[src/rtl/exe_mem_stage.sv]
`default_nettype none
// ============================================================================
// Module      : exe_mem_stage
// Description : EXE/MEM pipeline boundary of the Strontium 5-stage MIPS core.
//               Registers the EXE-stage results toward writeback. Runs
//               single-word load/store transactions on a req/ack data-memory
//               port, and stalls the upstream stages while one is pending.
//               Misaligned word accesses and ack timeouts are aborted and
//               reported with one-cycle error pulses.
// Ports       : clk, reset (async, active-low), ena (capture enable)
//               exe_*        : EXE-stage instruction fields and ALU result
//               dmem_*       : data-memory req/ack port
//               mem_stall    : freeze upstream while an access is pending
//               mem_GPR_*    : writeback enable/address/data
//               mem_pc_out   : PC of the instruction in MEM
//               mem_addr_err : misaligned access pulse
//               mem_bus_err  : ack timeout pulse
// Revision    : 1.0 - initial release
// ============================================================================
module exe_mem_stage #(
    parameter int MAX_WAIT    = 255,  // ack timeout in cycles (1..65535)
    parameter bit ALIGN_CHECK = 1'b1  // reject word accesses with addr[1:0] != 0
) (
    input  logic        clk,
    input  logic        reset,
    input  logic        ena,
    input  logic [31:0] exe_alu_result_in,
    input  logic [31:0] exe_mem_fetch_addr_in,
    input  logic [31:0] exe_GPR_rt_in,
    input  logic [31:0] exe_pc_in,
    input  logic        exe_GPR_we_in,
    input  logic [4:0]  exe_GPR_waddr_in,
    input  logic [1:0]  exe_GPR_wdata_select_in,
    input  logic [1:0]  exe_mem_op_in,
    output logic        dmem_req,
    output logic        dmem_we,
    output logic [31:0] dmem_addr,
    output logic [31:0] dmem_wdata,
    input  logic        dmem_ack,
    input  logic [31:0] dmem_rdata,
    output logic        mem_stall,
    output logic        mem_GPR_we,
    output logic [4:0]  mem_GPR_waddr,
    output logic [31:0] mem_GPR_wdata,
    output logic [31:0] mem_pc_out,
    output logic        mem_addr_err,
    output logic        mem_bus_err
);

    localparam logic [1:0]  c_OP_LW     = 2'b01;
    localparam logic [1:0]  c_OP_SW     = 2'b10;
    localparam logic [1:0]  c_SEL_LOAD  = 2'b01;
    localparam logic [1:0]  c_SEL_PC8   = 2'b10;
    localparam logic [15:0] c_LAST_WAIT = 16'(MAX_WAIT - 1);

    typedef enum logic [0:0] {
        S_IDLE   = 1'b0,
        S_ACCESS = 1'b1
    } state_t;

    state_t      r_state;
    logic [15:0] r_wait_cnt;

    // Writeback information held while the memory access is in flight.
    logic        r_cap_we;
    logic        r_cap_sel_load;
    logic [31:0] r_cap_wdata;

    logic        r_dmem_req;
    logic        r_dmem_we;
    logic [31:0] r_dmem_addr;
    logic [31:0] r_dmem_wdata;
    logic        r_gpr_we;
    logic [4:0]  r_gpr_waddr;
    logic [31:0] r_gpr_wdata;
    logic [31:0] r_pc;
    logic        r_addr_err;
    logic        r_bus_err;

    logic        w_is_mem;
    logic        w_misaligned;
    logic [31:0] w_pc_plus8;
    logic [31:0] w_sel_wdata;
    logic        w_timeout;

    assign w_is_mem     = (exe_mem_op_in == c_OP_LW) || (exe_mem_op_in == c_OP_SW);
    assign w_misaligned = ALIGN_CHECK && (exe_mem_fetch_addr_in[1:0] != 2'b00);
    assign w_pc_plus8   = exe_pc_in + 32'd8;
    // Select 01 without a memory op falls back to the ALU result.
    assign w_sel_wdata  = (exe_GPR_wdata_select_in == c_SEL_PC8) ? w_pc_plus8
                                                                  : exe_alu_result_in;
    assign w_timeout    = (r_wait_cnt == c_LAST_WAIT);

    // Combinational so upstream can advance in the ack cycle itself.
    assign mem_stall = (r_state == S_ACCESS) && !dmem_ack;

    always_ff @(posedge clk or negedge reset) begin
        if (!reset) begin
            r_state        <= S_IDLE;
            r_wait_cnt     <= 16'd0;
            r_cap_we       <= 1'b0;
            r_cap_sel_load <= 1'b0;
            r_cap_wdata    <= 32'd0;
            r_dmem_req     <= 1'b0;
            r_dmem_we      <= 1'b0;
            r_dmem_addr    <= 32'd0;
            r_dmem_wdata   <= 32'd0;
            r_gpr_we       <= 1'b0;
            r_gpr_waddr    <= 5'd0;
            r_gpr_wdata    <= 32'd0;
            r_pc           <= 32'd0;
            r_addr_err     <= 1'b0;
            r_bus_err      <= 1'b0;
        end else begin
            r_addr_err <= 1'b0;
            r_bus_err  <= 1'b0;
            case (r_state)
                S_IDLE: begin
                    if (ena) begin
                        r_pc        <= exe_pc_in;
                        r_gpr_waddr <= exe_GPR_waddr_in;
                        if (!w_is_mem) begin
                            r_gpr_we    <= exe_GPR_we_in;
                            r_gpr_wdata <= w_sel_wdata;
                        end else if (w_misaligned) begin
                            r_gpr_we   <= 1'b0;
                            r_addr_err <= 1'b1;
                        end else begin
                            r_state        <= S_ACCESS;
                            r_wait_cnt     <= 16'd0;
                            r_dmem_req     <= 1'b1;
                            r_dmem_we      <= (exe_mem_op_in == c_OP_SW);
                            r_dmem_addr    <= {exe_mem_fetch_addr_in[31:2], 2'b00};
                            r_dmem_wdata   <= exe_GPR_rt_in;
                            r_gpr_we       <= 1'b0;
                            // A store never writes back.
                            r_cap_we       <= exe_GPR_we_in && (exe_mem_op_in == c_OP_LW);
                            r_cap_sel_load <= (exe_GPR_wdata_select_in == c_SEL_LOAD);
                            r_cap_wdata    <= w_sel_wdata;
                        end
                    end
                end
                S_ACCESS: begin
                    if (dmem_ack) begin
                        r_state     <= S_IDLE;
                        r_wait_cnt  <= 16'd0;
                        r_dmem_req  <= 1'b0;
                        r_gpr_we    <= r_cap_we;
                        r_gpr_wdata <= r_cap_sel_load ? dmem_rdata : r_cap_wdata;
                    end else if (w_timeout) begin
                        r_state    <= S_IDLE;
                        r_wait_cnt <= 16'd0;
                        r_dmem_req <= 1'b0;
                        r_gpr_we   <= 1'b0;
                        r_bus_err  <= 1'b1;
                    end else begin
                        r_wait_cnt <= r_wait_cnt + 16'd1;
                    end
                end
                default: r_state <= S_IDLE;
            endcase
        end
    end

    assign dmem_req      = r_dmem_req;
    assign dmem_we       = r_dmem_we;
    assign dmem_addr     = r_dmem_addr;
    assign dmem_wdata    = r_dmem_wdata;
    assign mem_GPR_we    = r_gpr_we;
    assign mem_GPR_waddr = r_gpr_waddr;
    assign mem_GPR_wdata = r_gpr_wdata;
    assign mem_pc_out    = r_pc;
    assign mem_addr_err  = r_addr_err;
    assign mem_bus_err   = r_bus_err;

endmodule
`default_nettype wire

[config.mk]
export PLATFORM = ihp-sg13g2
export DESIGN_NAME = exe_mem_stage
export DESIGN_NICKNAME = d
export VERILOG_FILES = /design/src/rtl/exe_mem_stage.sv
export SDC_FILE = /design/constraint.sdc
export NUM_CORES = 1
export LEC_CHECK = 0
export BUFFER_PORTS_ARGS = -buffer_cell sg13g2_buf_2
export CELL_PAD_IN_SITES_DETAIL_PLACEMENT = 1
export CELL_PAD_IN_SITES_GLOBAL_PLACEMENT = 1
export CORE_MARGIN = 25
export CORE_UTILIZATION = 30
export CTS_CLUSTER_DIAMETER = 150
export CTS_CLUSTER_SIZE = 7
export DETAILED_ROUTE_END_ITERATION = 8
export PLACE_DENSITY_LB_ADDON = 0.1
export SETUP_SLACK_MARGIN = 0.3
export SYNTH_ARGS = -nofsm -noshare
export SYNTH_HDL_FRONTEND = slang
export SYNTH_SLANG_ARGS = --single-unit
export TNS_END_PERCENT = 30
[constraint.sdc]
create_clock -name clk -period 2.85 [get_ports clk]
set_input_delay 0.4275 -clock clk [delete_from_list [all_inputs] [get_ports clk]]
set_output_delay 0.4275 -clock clk [all_outputs]
set_load 0.005 [all_outputs]
==> results_dict.tcl, run 1 <==
set metrics [dict create \
    clk_root_buffer_cell "buf_8" \
    metal3WireLength_mm 25.5 \
    yosys.area.top_type "dfrbpq_1" \
    cp_slowest_cell "dfrbpq_1" \
    end_kind "output port" \
    die_area_um2 83600 \
    max_stage_delay_ns 0.22 \
    drcViolationCount 0 \
    cp_data_arrival_time_ns 1.44 \
    wl_metal4_um 202 \
    syn_area_per_cell_um2 19.6 \
    peakVddDrop_uv 7580 \
    rows 62 \
    ant_nets 0 \
    hold_viol_final 0 \
    initial_core_util_pct 30.7 \
    hpwl_mm 41.9 \
    drt-pass1-iter-count 4 \
    io_pins 313 \
    ys_seq_elements 187 \
    area_delta_synth_final_pct 24.7 \
    core_area_um2 55900 \
    cts_buffers 49 \
    final_nets 1436 \
    finalCritPeriodShare_pct 65.5 \
    cts_setup_buffers 0 \
    gp_congestion 0.594 \
    synthesis.area_um2 17100 \
    worst_pin_slew_ns 0.622 \
    dpl.cell_count 1211 \
    synth_area_leaders "dfrbpq_1, mux2_1, o21ai_1, nand2_1, a21oi_1" \
    htreeDepth 5 \
    drive_above_1_share_pct 30.4 \
    die_y_um 289 \
    pwr_density_cell_nw_per_um2 385 \
    grt_pass1_vias 8697 \
    clk_pin_slew_ns 0.03 \
    holdBufCountCts 0 \
    cp.depth 5 \
    final_cells 1265 \
    grt_usage_pct 7.79 \
    cap_violations 0 \
    cp-endpoint "mem_stall" \
    ctsLongestPathBuffers 3 \
    io_buffers 310 \
    setup_viol 0 \
    leakagePower_nw 2200 \
    wirelength_metal2_mm 25.1 \
    viasPerCell 6.10 \
    path_cells "buf_1, nand2b_1, buf_1, inv_1, buf_2" \
    crit_family "buffers and inverters" \
    seq_area_frac_synth_pct 53.4 \
    drv_slew 0 \
    violations "fanout limit" \
    syn_inst 875 \
    vias 7720 \
    path_class "reg2out" \
    status "complete, but fails checks" \
    grt_pass1_wl_mm 72.3 \
    drv_fanout 1 \
    fin_skew_ns 0.0207 \
    cp_max_fo 8 \
    rsz0062_at_grt "no" \
    hold_path.class "in2reg" \
    synth_top_area_share_pct 53.4 \
    start_kind "register" \
    cts_resized 0 \
    antenna_found_initial 0 \
    grt_overflow 0 \
    synth.distinct_cells 35 \
    tap_cells 0 \
    fin_tns_setup_ns 0 \
    yosysMostFrequentCell "dfrbpq_1" \
    fmax_ghz 0.535 \
    wire_per_inst_um 40.2 \
    diodes 0 \
    rrSetupSlack_ns 1.02 \
    drt-total-wl_mm 50.8 \
    ff2ff_path_depth 5 \
    r2r_end "dmem_addr[26]" \
    ys_top_cells_by_count "dfrbpq_1, mux2_1, o21ai_1" \
    finalCriticalPeriod_ns 1.87 \
    cts_tree "done" \
    worstReg2RegStart "r_state" \
    die_x_um 289 \
    yosysWarnings 1 \
    drt_iter0_drc 324 \
    synthFlopType "dfrbpq_1" \
    crit_top_cell "buf_1" \
    slew_headroom_pct 75.2 \
    required_ns 2.42 \
    path_buf_inv 4 \
    grt_max_degree 17 \
    clk_latency_ns 0.39 \
    cts_sinks 187 \
    crit_path_start "r_state" \
]
-- routing by layer --
metal,share of wire [%],up-vias,track usage [%]
Metal5,0,-,0
Metal1,-,3998,-
Metal2,49,3681,17.3
Metal4,0.40,0,0
Metal3,50,41,14.1
-- sequential cells by signal (all words and copies together) (netlist names), 5 cells and up --
signal	count
dmem_addr	30
mem_pc_out	32
dmem_wdata	32
r_cap_wdata	32
mem_GPR_waddr	5
mem_GPR_wdata	32
r_wait_cnt	16
-- area by class of cell --
cell class                 count  area (µm²)
fill                        3815       34500
inverter                      13        70.8
tie                            2        14.5
sequential                   187        9160
timing repair buffer         412        3580
multi-input combinational    597        7030
clock buffer                  49        1500
clock inverter                 5        27.2
-- how the worst min path moves through the flow --
stage,from,endpoint,slack [ns],depth (start not counted)
finish,exe_mem_op_in[0],dmem_we,0.23,2
global route,exe_mem_fetch_addr_in[25],dmem_addr[25],0.14,2
CTS,exe_GPR_rt_in[9],dmem_wdata[9],0.20,2
detailed placement,r_cap_wdata[14],r_cap_wdata[14],0.28,2
global placement,r_cap_wdata[15],r_cap_wdata[15],0.27,2
floorplan,r_cap_wdata[15],r_cap_wdata[15],0.26,2
-- stage by stage --
| stage | total power [mW] | setup WS, ns | hold WS [ns] | util [%] | area (µm²) |
|---|---|---|---|---|---|
| floorplan | 5.02 | 1.42 | 0.260 | - | 17200 |
| global placement | 5.73 | 0.762 | 0.272 | 35.5 | 19900 |
| detailed placement | 5.73 | 0.750 | 0.278 | 35.5 | 19900 |
| CTS | 8.30 | 0.928 | 0.200 | 38.3 | 21400 |
| global route | 8.57 | 0.746 | 0.142 | 38.3 | 21400 |
| finish | 8.23 | 0.982 | 0.231 | 38.3 | 21400 |
-- report_power, final --
part / internal [mW] / switching (mW)
clock: 1.67 / 0.882
sequential: 4.26 / 0.199
combinational: 0.664 / 0.549
total: 6.60 / 1.63
-- kinds of logic after synthesis --
| logic type | synth area share (%) |
|---|---|
| AOI/OAI and AO/OA | 9.88 |
| muxes | 14.5 |
| DFF | 53.4 |
| other | 0.0423 |
| xor gates and xnor gates | 2.62 |
| and+or+nand+nor | 14.0 |
| buffers and inverters | 5.51 |
-- cells in the final DEF (no fill, tap or decap), drive strengths merged, types with 2 or more instances in the layout --
cell type / instances
or3: 4
nor3: 12
nand3: 34
buf: 461
xor2: 11
nor2b: 6
a21o: 20
or4: 2
o21ai: 85
a21oi: 47
and4: 5
nand3b: 2
nand4: 15
and2: 19
dfrbpq: 187
nand2b: 18
mux2: 137
xnor2: 20
nor2: 31
a22oi: 9
nand2: 82
nor4: 11
tielo: 2
a221oi: 10
inv: 18
and3: 16
(Power assumes the default switching activity.)
==> run 2, diff against run 1 <==
==> constraint.sdc (replaced) <==
create_clock -name clk -period 1.55 [get_ports clk]
set_input_delay 0.2325 -clock clk [delete_from_list [all_inputs] [get_ports clk]]
set_output_delay 0.2325 -clock clk [all_outputs]
set_load 0.005 [all_outputs]
==> results_dict.tcl, run 2 (same netlist as run 1, synthesis figures left out) <==
set metrics [dict create \
    layout_common_cells "buf_2, dfrbpq_1, mux2_1" \
    worst_pin_slew_ns 0.253 \
    tap_cells 0 \
    htreeDepth 5 \
    p_sw_mw 3.02 \
    worstReg2RegStart "r_state" \
    antenna_found_initial 0 \
    seqPwrFrac_pct 53.8 \
    grt_overflow 0 \
    path_buf_inv 3 \
    die_x_um 289 \
    power_frac_comb_pct 15.5 \
    status "complete, but fails checks" \
    hold_viol_final 0 \
    cp_slowest_cell "dfrbpq_1" \
    io_pins 313 \
    area_delta_synth_final_pct 30.4 \
    setup_viol 0 \
    cts_sinks 187 \
    grt_usage_pct 7.97 \
    rows 62 \
    fin_skew_ns 0.00699 \
    slew_headroom_pct 89.9 \
    peakVddDrop_uv 8110 \
    metal3WireLength_mm 25.6 \
    required_ns 1.81 \
    grt_pass1_wl_mm 74.3 \
    clk_pin_slew_ns 0.03 \
    end_kind "register" \
    placed_cell_area_um2 20400 \
    path_class "reg2reg" \
    clk_latency_ns 0.38 \
    hpwl_mm 42.9 \
    wl_metal4_um 89 \
    cts_buffers 49 \
    p_sw_share_pct 19.8 \
    cp_max_fo 8 \
    pwr_density_cell_nw_per_um2 682 \
    rrSetupSlack_ns 0.34 \
    pwr-share-clk_pct 30.8 \
    whs_path_depth 2 \
    core_area_um2 55900 \
    hp-start "exe_GPR_rt_in[30]" \
    dpl.cell_count 1261 \
    io_buffers 310 \
    path_cells "nand2b_1, nor4_2, buf_8, buf_1, buf_2, mux2_1" \
    final_area_um2 22400 \
    rsz0062_at_grt "yes" \
    leakagePower_nw 2150 \
    drt_iter0_drc 268 \
    finalCriticalPeriod_ns 1.21 \
    final_nets 1512 \
    final_common_cell "buf_2" \
    cp_data_arrival_time_ns 1.46 \
    crit_family "buffers and inverters" \
    start_kind "register" \
    max_stage_delay_ns 0.18 \
    ctsLongestPathBuffers 3 \
    r2r_end "dmem_wdata[13]" \
    drt-pass1-iter-count 4 \
    die_area_um2 83600 \
    fin_util_pct 40.0 \
    grt_max_degree 17 \
    initial_core_util_pct 30.7 \
    finalCritPeriodShare_pct 77.9 \
    drv_fanout 1 \
    hold_path.class "in2reg" \
    finalPower_mw 15.2 \
    drv_slew 0 \
    hold_end "dmem_wdata[30]" \
    grt_pass1_vias 9023 \
    fmax_ghz 0.828 \
    drive_above_1_share_pct 32.2 \
    ff2ff_path_depth 6 \
    drt-total-wl_mm 52.2 \
    fin_tns_setup_ns 0 \
    violations "fanout limit" \
    ant_nets 0 \
    cap_violations 0 \
    wire_per_inst_um 38.9 \
    die_y_um 289 \
    wirelength_metal2_mm 26.5 \
    drcViolationCount 0 \
    diodes 0 \
    clk_root_buffer_cell "buf_8" \
    vias 7938 \
    viasPerCell 5.92 \
    cts_tree "done" \
    internal-power_mw 12.2 \
    nFillCells 3813 \
    gp_congestion 0.590 \
    final_cells 1341 \
]
[run 2: cell types whose count changed in the layout (fill, tap and decap cells not counted), moves of 4 or more]
| cell | delta |
|---|---|
| buf_1 | +15 |
| buf_2 | +29 |
| buf_4 | +4 |
| dlygate4sd3_1 | +21 |
| buf_8 | +7 |
[run 2: area by class of cell]
cell class	count	area, µm²	area share [%]
Clock buffer	49	1500	6.73
Clock inverter	5	27.2	0.122
Inverter	13	76.2	0.341
Multi-Input combinational cell	597	7060	31.6
Sequential cell	187	9160	41.0
Tie cell	2	14.5	0.0649
Timing Repair Buffer	488	4520	20.2
[run 2: worst reg2reg max path, delay by kind of cell (launching register included)]
kind	cells	stage delay, ns
DFF	1	0.18
muxes	1	0.18
buffers and inverters	3	0.45
and+or+nand+nor	2	0.27
[run 2: stage by stage]
stage | worst slack (ns) | hold slack (ns)
2_1_floorplan | 0.319 | 0.260
3_3_place_gp | 0.0528 | 0.273
3_5_place_dp | 0.0621 | 0.277
4_1_cts | 0.265 | 0.000232
5_1_grt | 0.243 | 0.00101
6_report | 0.342 | 0.0494
[run 2: timing repair]
item / 4_1_cts / 5_1_grt
gates cloned: 0 / 0
hold endpoints to repair: 20 / 1
gates resized for setup: 5 / 13
pin swaps: 1 / 0
setup endpoints to repair: 45 / 94
setup buffers: 1 / 4
hold buffers: 20 / 1
[run 2: power groups by stage]
| stage | Clock [mW] | Sequential [mW] | Combinational [mW] |
|---|---|---|---|
| floorplan | 0 | 8.17 | 1.06 |
| global placement | 0 | 8.25 | 2.36 |
| detailed placement | 0 | 8.25 | 2.36 |
| CTS | 4.77 | 8.21 | 2.41 |
| global route | 4.98 | 8.28 | 2.61 |
| finish | 4.69 | 8.20 | 2.35 |
[run 2: how the worst max path moves through the flow]
| stage | start | to | slack, ns | cells past startpoint |
|---|---|---|---|---|
| floorplan | exe_pc_in[11] | mem_GPR_wdata[28] | 0.32 | 7 |
| CTS | r_state | r_cap_wdata[22] | 0.26 | 6 |
| detailed placement | exe_pc_in[6] | mem_GPR_wdata[12] | 0.06 | 7 |
| global route | r_wait_cnt[3] | r_wait_cnt[13] | 0.24 | 7 |
| finish | r_state | dmem_wdata[13] | 0.34 | 6 |
| global placement | exe_pc_in[19] | mem_GPR_wdata[30] | 0.05 | 6 |
[run 2: per-layer routing]
metal	global-route usage, %	part of all wire [%]
Metal4	0	0.17
Metal3	14.1	49
Metal5	0	0.013
Metal2	18.1	51
==> run 3, diff against run 2 <==
--- a/config.mk
+++ b/config.mk
@@ -5,6 +5,7 @@
 export SDC_FILE = /design/constraint.sdc
 export NUM_CORES = 1
 export LEC_CHECK = 0
+export ABC_AREA = 1
 export BUFFER_PORTS_ARGS = -buffer_cell sg13g2_buf_2
 export CELL_PAD_IN_SITES_DETAIL_PLACEMENT = 1
 export CELL_PAD_IN_SITES_GLOBAL_PLACEMENT = 1
==> constraint.sdc (replaced) <==
create_clock -name clk -period 1.2 [get_ports clk]
set_input_delay 0.18 -clock clk [delete_from_list [all_inputs] [get_ports clk]]
set_output_delay 0.18 -clock clk [all_outputs]
set_load 0.005 [all_outputs]
==> results_dict.tcl, run 3 <==
set metrics [dict create \
    core_area_um2 51800 \
    violations "fanout limit, setup timing" \
    vias 8694 \
    cts_buffers 49 \
    fin_skew_ns 0.0110 \
    path_cells "buf_16, nand2_2, nor3_2, nand4_1, buf_2, nor3_2, nand4_1, buf_1, nor3_2, nand4_1, nor3_2, nand3_1, buf_4, nor3_2, nand3_1, buf_2, nor2_2, nor2_1, o21ai_1, nand3_1, a22oi_1" \
    max_stage_delay_ns 0.19 \
    grt_usage_pct 8.55 \
    setup_viol 125 \
    fmax_ghz 0.468 \
    synth_compound_gate_area_share_pct 12.3 \
    grt_pass1_vias 9825 \
    synth.distinct_cells 26 \
    start_kind "primary input" \
    htreeDepth 5 \
    syn_inst 905 \
    drive_above_1_share_pct 40.3 \
    placed_cell_area_um2 20600 \
    grt_max_degree 17 \
    fin_util_pct 50.2 \
    drt-pass1-iter-count 4 \
    drv_slew 0 \
    cts_tree "done" \
    drt-total-wl_mm 52.0 \
    diodes 0 \
    hold_path.class "in2reg" \
    worst_pin_slew_ns 0.250 \
    synth_area_leaders "dfrbpq_1, mux2_1, a21oi_1, o21ai_1, nor2_1" \
    die_area_um2 78000 \
    leakagePower_nw 1720 \
    path_buf_inv 5 \
    metal3WireLength_mm 24.4 \
    clk_latency_ns 0.38 \
    ctsLongestPathBuffers 3 \
    rows 60 \
    final.setup.worst_slack_ns -0.938 \
    synth_xor_area_share_pct 0.644 \
    crit_top_cell "nor3_2" \
    drt_iter0_drc 340 \
    antenna_found_initial 0 \
    finalCriticalPeriod_ns 2.14 \
    yosys.area.top_type "dfrbpq_1" \
    synth_comb_area_leader "simple AND/OR/NAND/NOR gates" \
    cp_slowest_cell "nand4_1" \
    status "complete, but fails checks" \
    rsz0062_at_grt "yes" \
    finalCritPeriodShare_pct 178 \
    viasPerCell 5.41 \
    ys_top_cells_by_count "dfrbpq_1, inv_1, nor2_1" \
    die_y_um 279 \
    muxShareOfSynthArea_pct 8.86 \
    drv_fanout 1 \
    yosysMostFrequentCell "dfrbpq_1" \
    initial_core_util_pct 30.4 \
    drcViolationCount 0 \
    synth_top_area_share_pct 58.1 \
    final_nets 1778 \
    crit_path_start "exe_pc_in[4]" \
    hpwl_mm 39.6 \
    holdWs_ns 0.0415 \
    hp-start "exe_alu_result_in[27]" \
    grt_pass1_wl_mm 74.5 \
    cap_violations 0 \
    path_class "in2reg" \
    grt_overflow 0 \
    clk_root_buffer_cell "buf_8" \
    tap_cells 0 \
    hold_viol_final 0 \
    synth-simple-area-share_pct 14.0 \
    cts_sinks 187 \
    final_common_cell "buf_2" \
    wl_metal4_um 853 \
    seq_area_frac_synth_pct 58.1 \
    wire_per_inst_um 32.4 \
    ys_seq_elements 187 \
    pwr_density_cell_nw_per_um2 1110 \
    syn_area_per_cell_um2 17.4 \
    peakVddDrop_uv 16100 \
    clk_pin_slew_ns 0.03 \
    io_buffers 310 \
    synthesis.area_um2 15800 \
    final_area_um2 26000 \
    die_x_um 279 \
    end_kind "register" \
    cp_data_arrival_time_ns 2.38 \
    synthFlopType "dfrbpq_1" \
    worstReg2RegStart "r_wait_cnt[6]" \
    io_pins 313 \
    layout_common_cells "buf_2, buf_1, dfrbpq_1" \
    required_ns 1.44 \
    cp_max_fo 2 \
    crit_family "simple AND/OR/NAND/NOR gates" \
    ant_nets 0 \
    area_delta_synth_final_pct 64.8 \
    slew_headroom_pct 90.0 \
    yosysWarnings 1 \
    gp_congestion 0.584 \
    wirelength_metal2_mm 26.7 \
]
run 3: changes by cell type in the layout (fill, tap and decap cells not counted), sizes merged, moves of 30 or more:
cell / before / now
inv: 18 / 110
dlygate4sd3: 21 / 73
nor3: 12 / 42
buf: 516 / 675
mux2: 137 / 77
nor2: 31 / 103
a21oi: 47 / 101
run 3: final cells by class:
cell class                 instances  area, µm²
tie                                2       14.5
inverter                         105        615
multi-input combinational        560       6170
timing repair buffer             699       8460
clock buffer                      49       1500
fill                            3407      25800
clock inverter                     5       27.2
sequential                       187       9210
run 3: worst paths after layout:
path / to / slack (ns) / cells after the start
max reg2reg: mem_bus_err / -0.48 / 17
min: r_cap_wdata[27] / 0.04 / 3
min reg2reg: mem_GPR_wdata[15] / 0.29 / 2
min in group asynchronous: dmem_addr[2] / 0.12 / 1
max in group asynchronous: r_cap_wdata[6] / 0.48 / 5
max: mem_GPR_wdata[29] / -0.94 / 21
run 3: where the power goes:
group	internal (mW)	switching, mW
registers	12.3	0.960
clock network	3.97	2.05
logic	5.62	3.93
total	21.8	6.95
run 3: kinds of logic (layout without fill, tap and decap cells):
family / count (synthesis) / count (layout)
xor gates and xnor gates: 7 / 7
AOI/OAI and AO/OA: 208 / 208
and+or+nand+nor: 268 / 268
muxes: 77 / 77
other: 1 / 2
DFF: 187 / 187
buffers and inverters: 157 / 858
run 3: worst reg2reg max path, stage delays in order (launching register included):
cell and delay [ns]:
dfrbpq_2 0.18, nand3_1 0.10, nor3_2 0.14, nand4_1 0.16
buf_1 0.10, buf_1 0.06, buf_1 0.06, buf_1 0.07
buf_2 0.08, buf_2 0.07, buf_2 0.07, buf_2 0.07
buf_1 0.07, buf_2 0.07, buf_1 0.06, buf_2 0.07
buf_2 0.07, nor2_2 0.04
run 3: metrics by stage:
stage	power (mW)	worst slack (ns)	setup TNS (ns)	instances
6_report	28.8	-0.938	-50.85	1607
3_3_place_gp	20.4	-1.17	-60.65	1417
3_5_place_dp	20.5	-1.27	-62.68	1418
2_1_floorplan	16.5	-1.14	-44.58	906
5_1_grt	30.2	-1.11	-69.23	1607
4_1_cts	27.9	-0.807	-45.20	1592
run 3: layer usage:
metal   vias to the layer above  share of wire, %  global-route usage, %
Metal1                     4577                 -                      -
Metal4                        2               1.6                  0.150
Metal5                        -            0.0077                      0
Metal2                     4039                51                   19.8
Metal3                       76                47                   14.7
run 3: repair_timing:
action                                 4_1_cts  5_1_grt
setup buffers                               47       15
endpoints found under the hold margin       73        0
hold buffers                                73        0
pin swaps                                   27       41
setup endpoints to repair                  191      220
gates resized for setup                    117      184
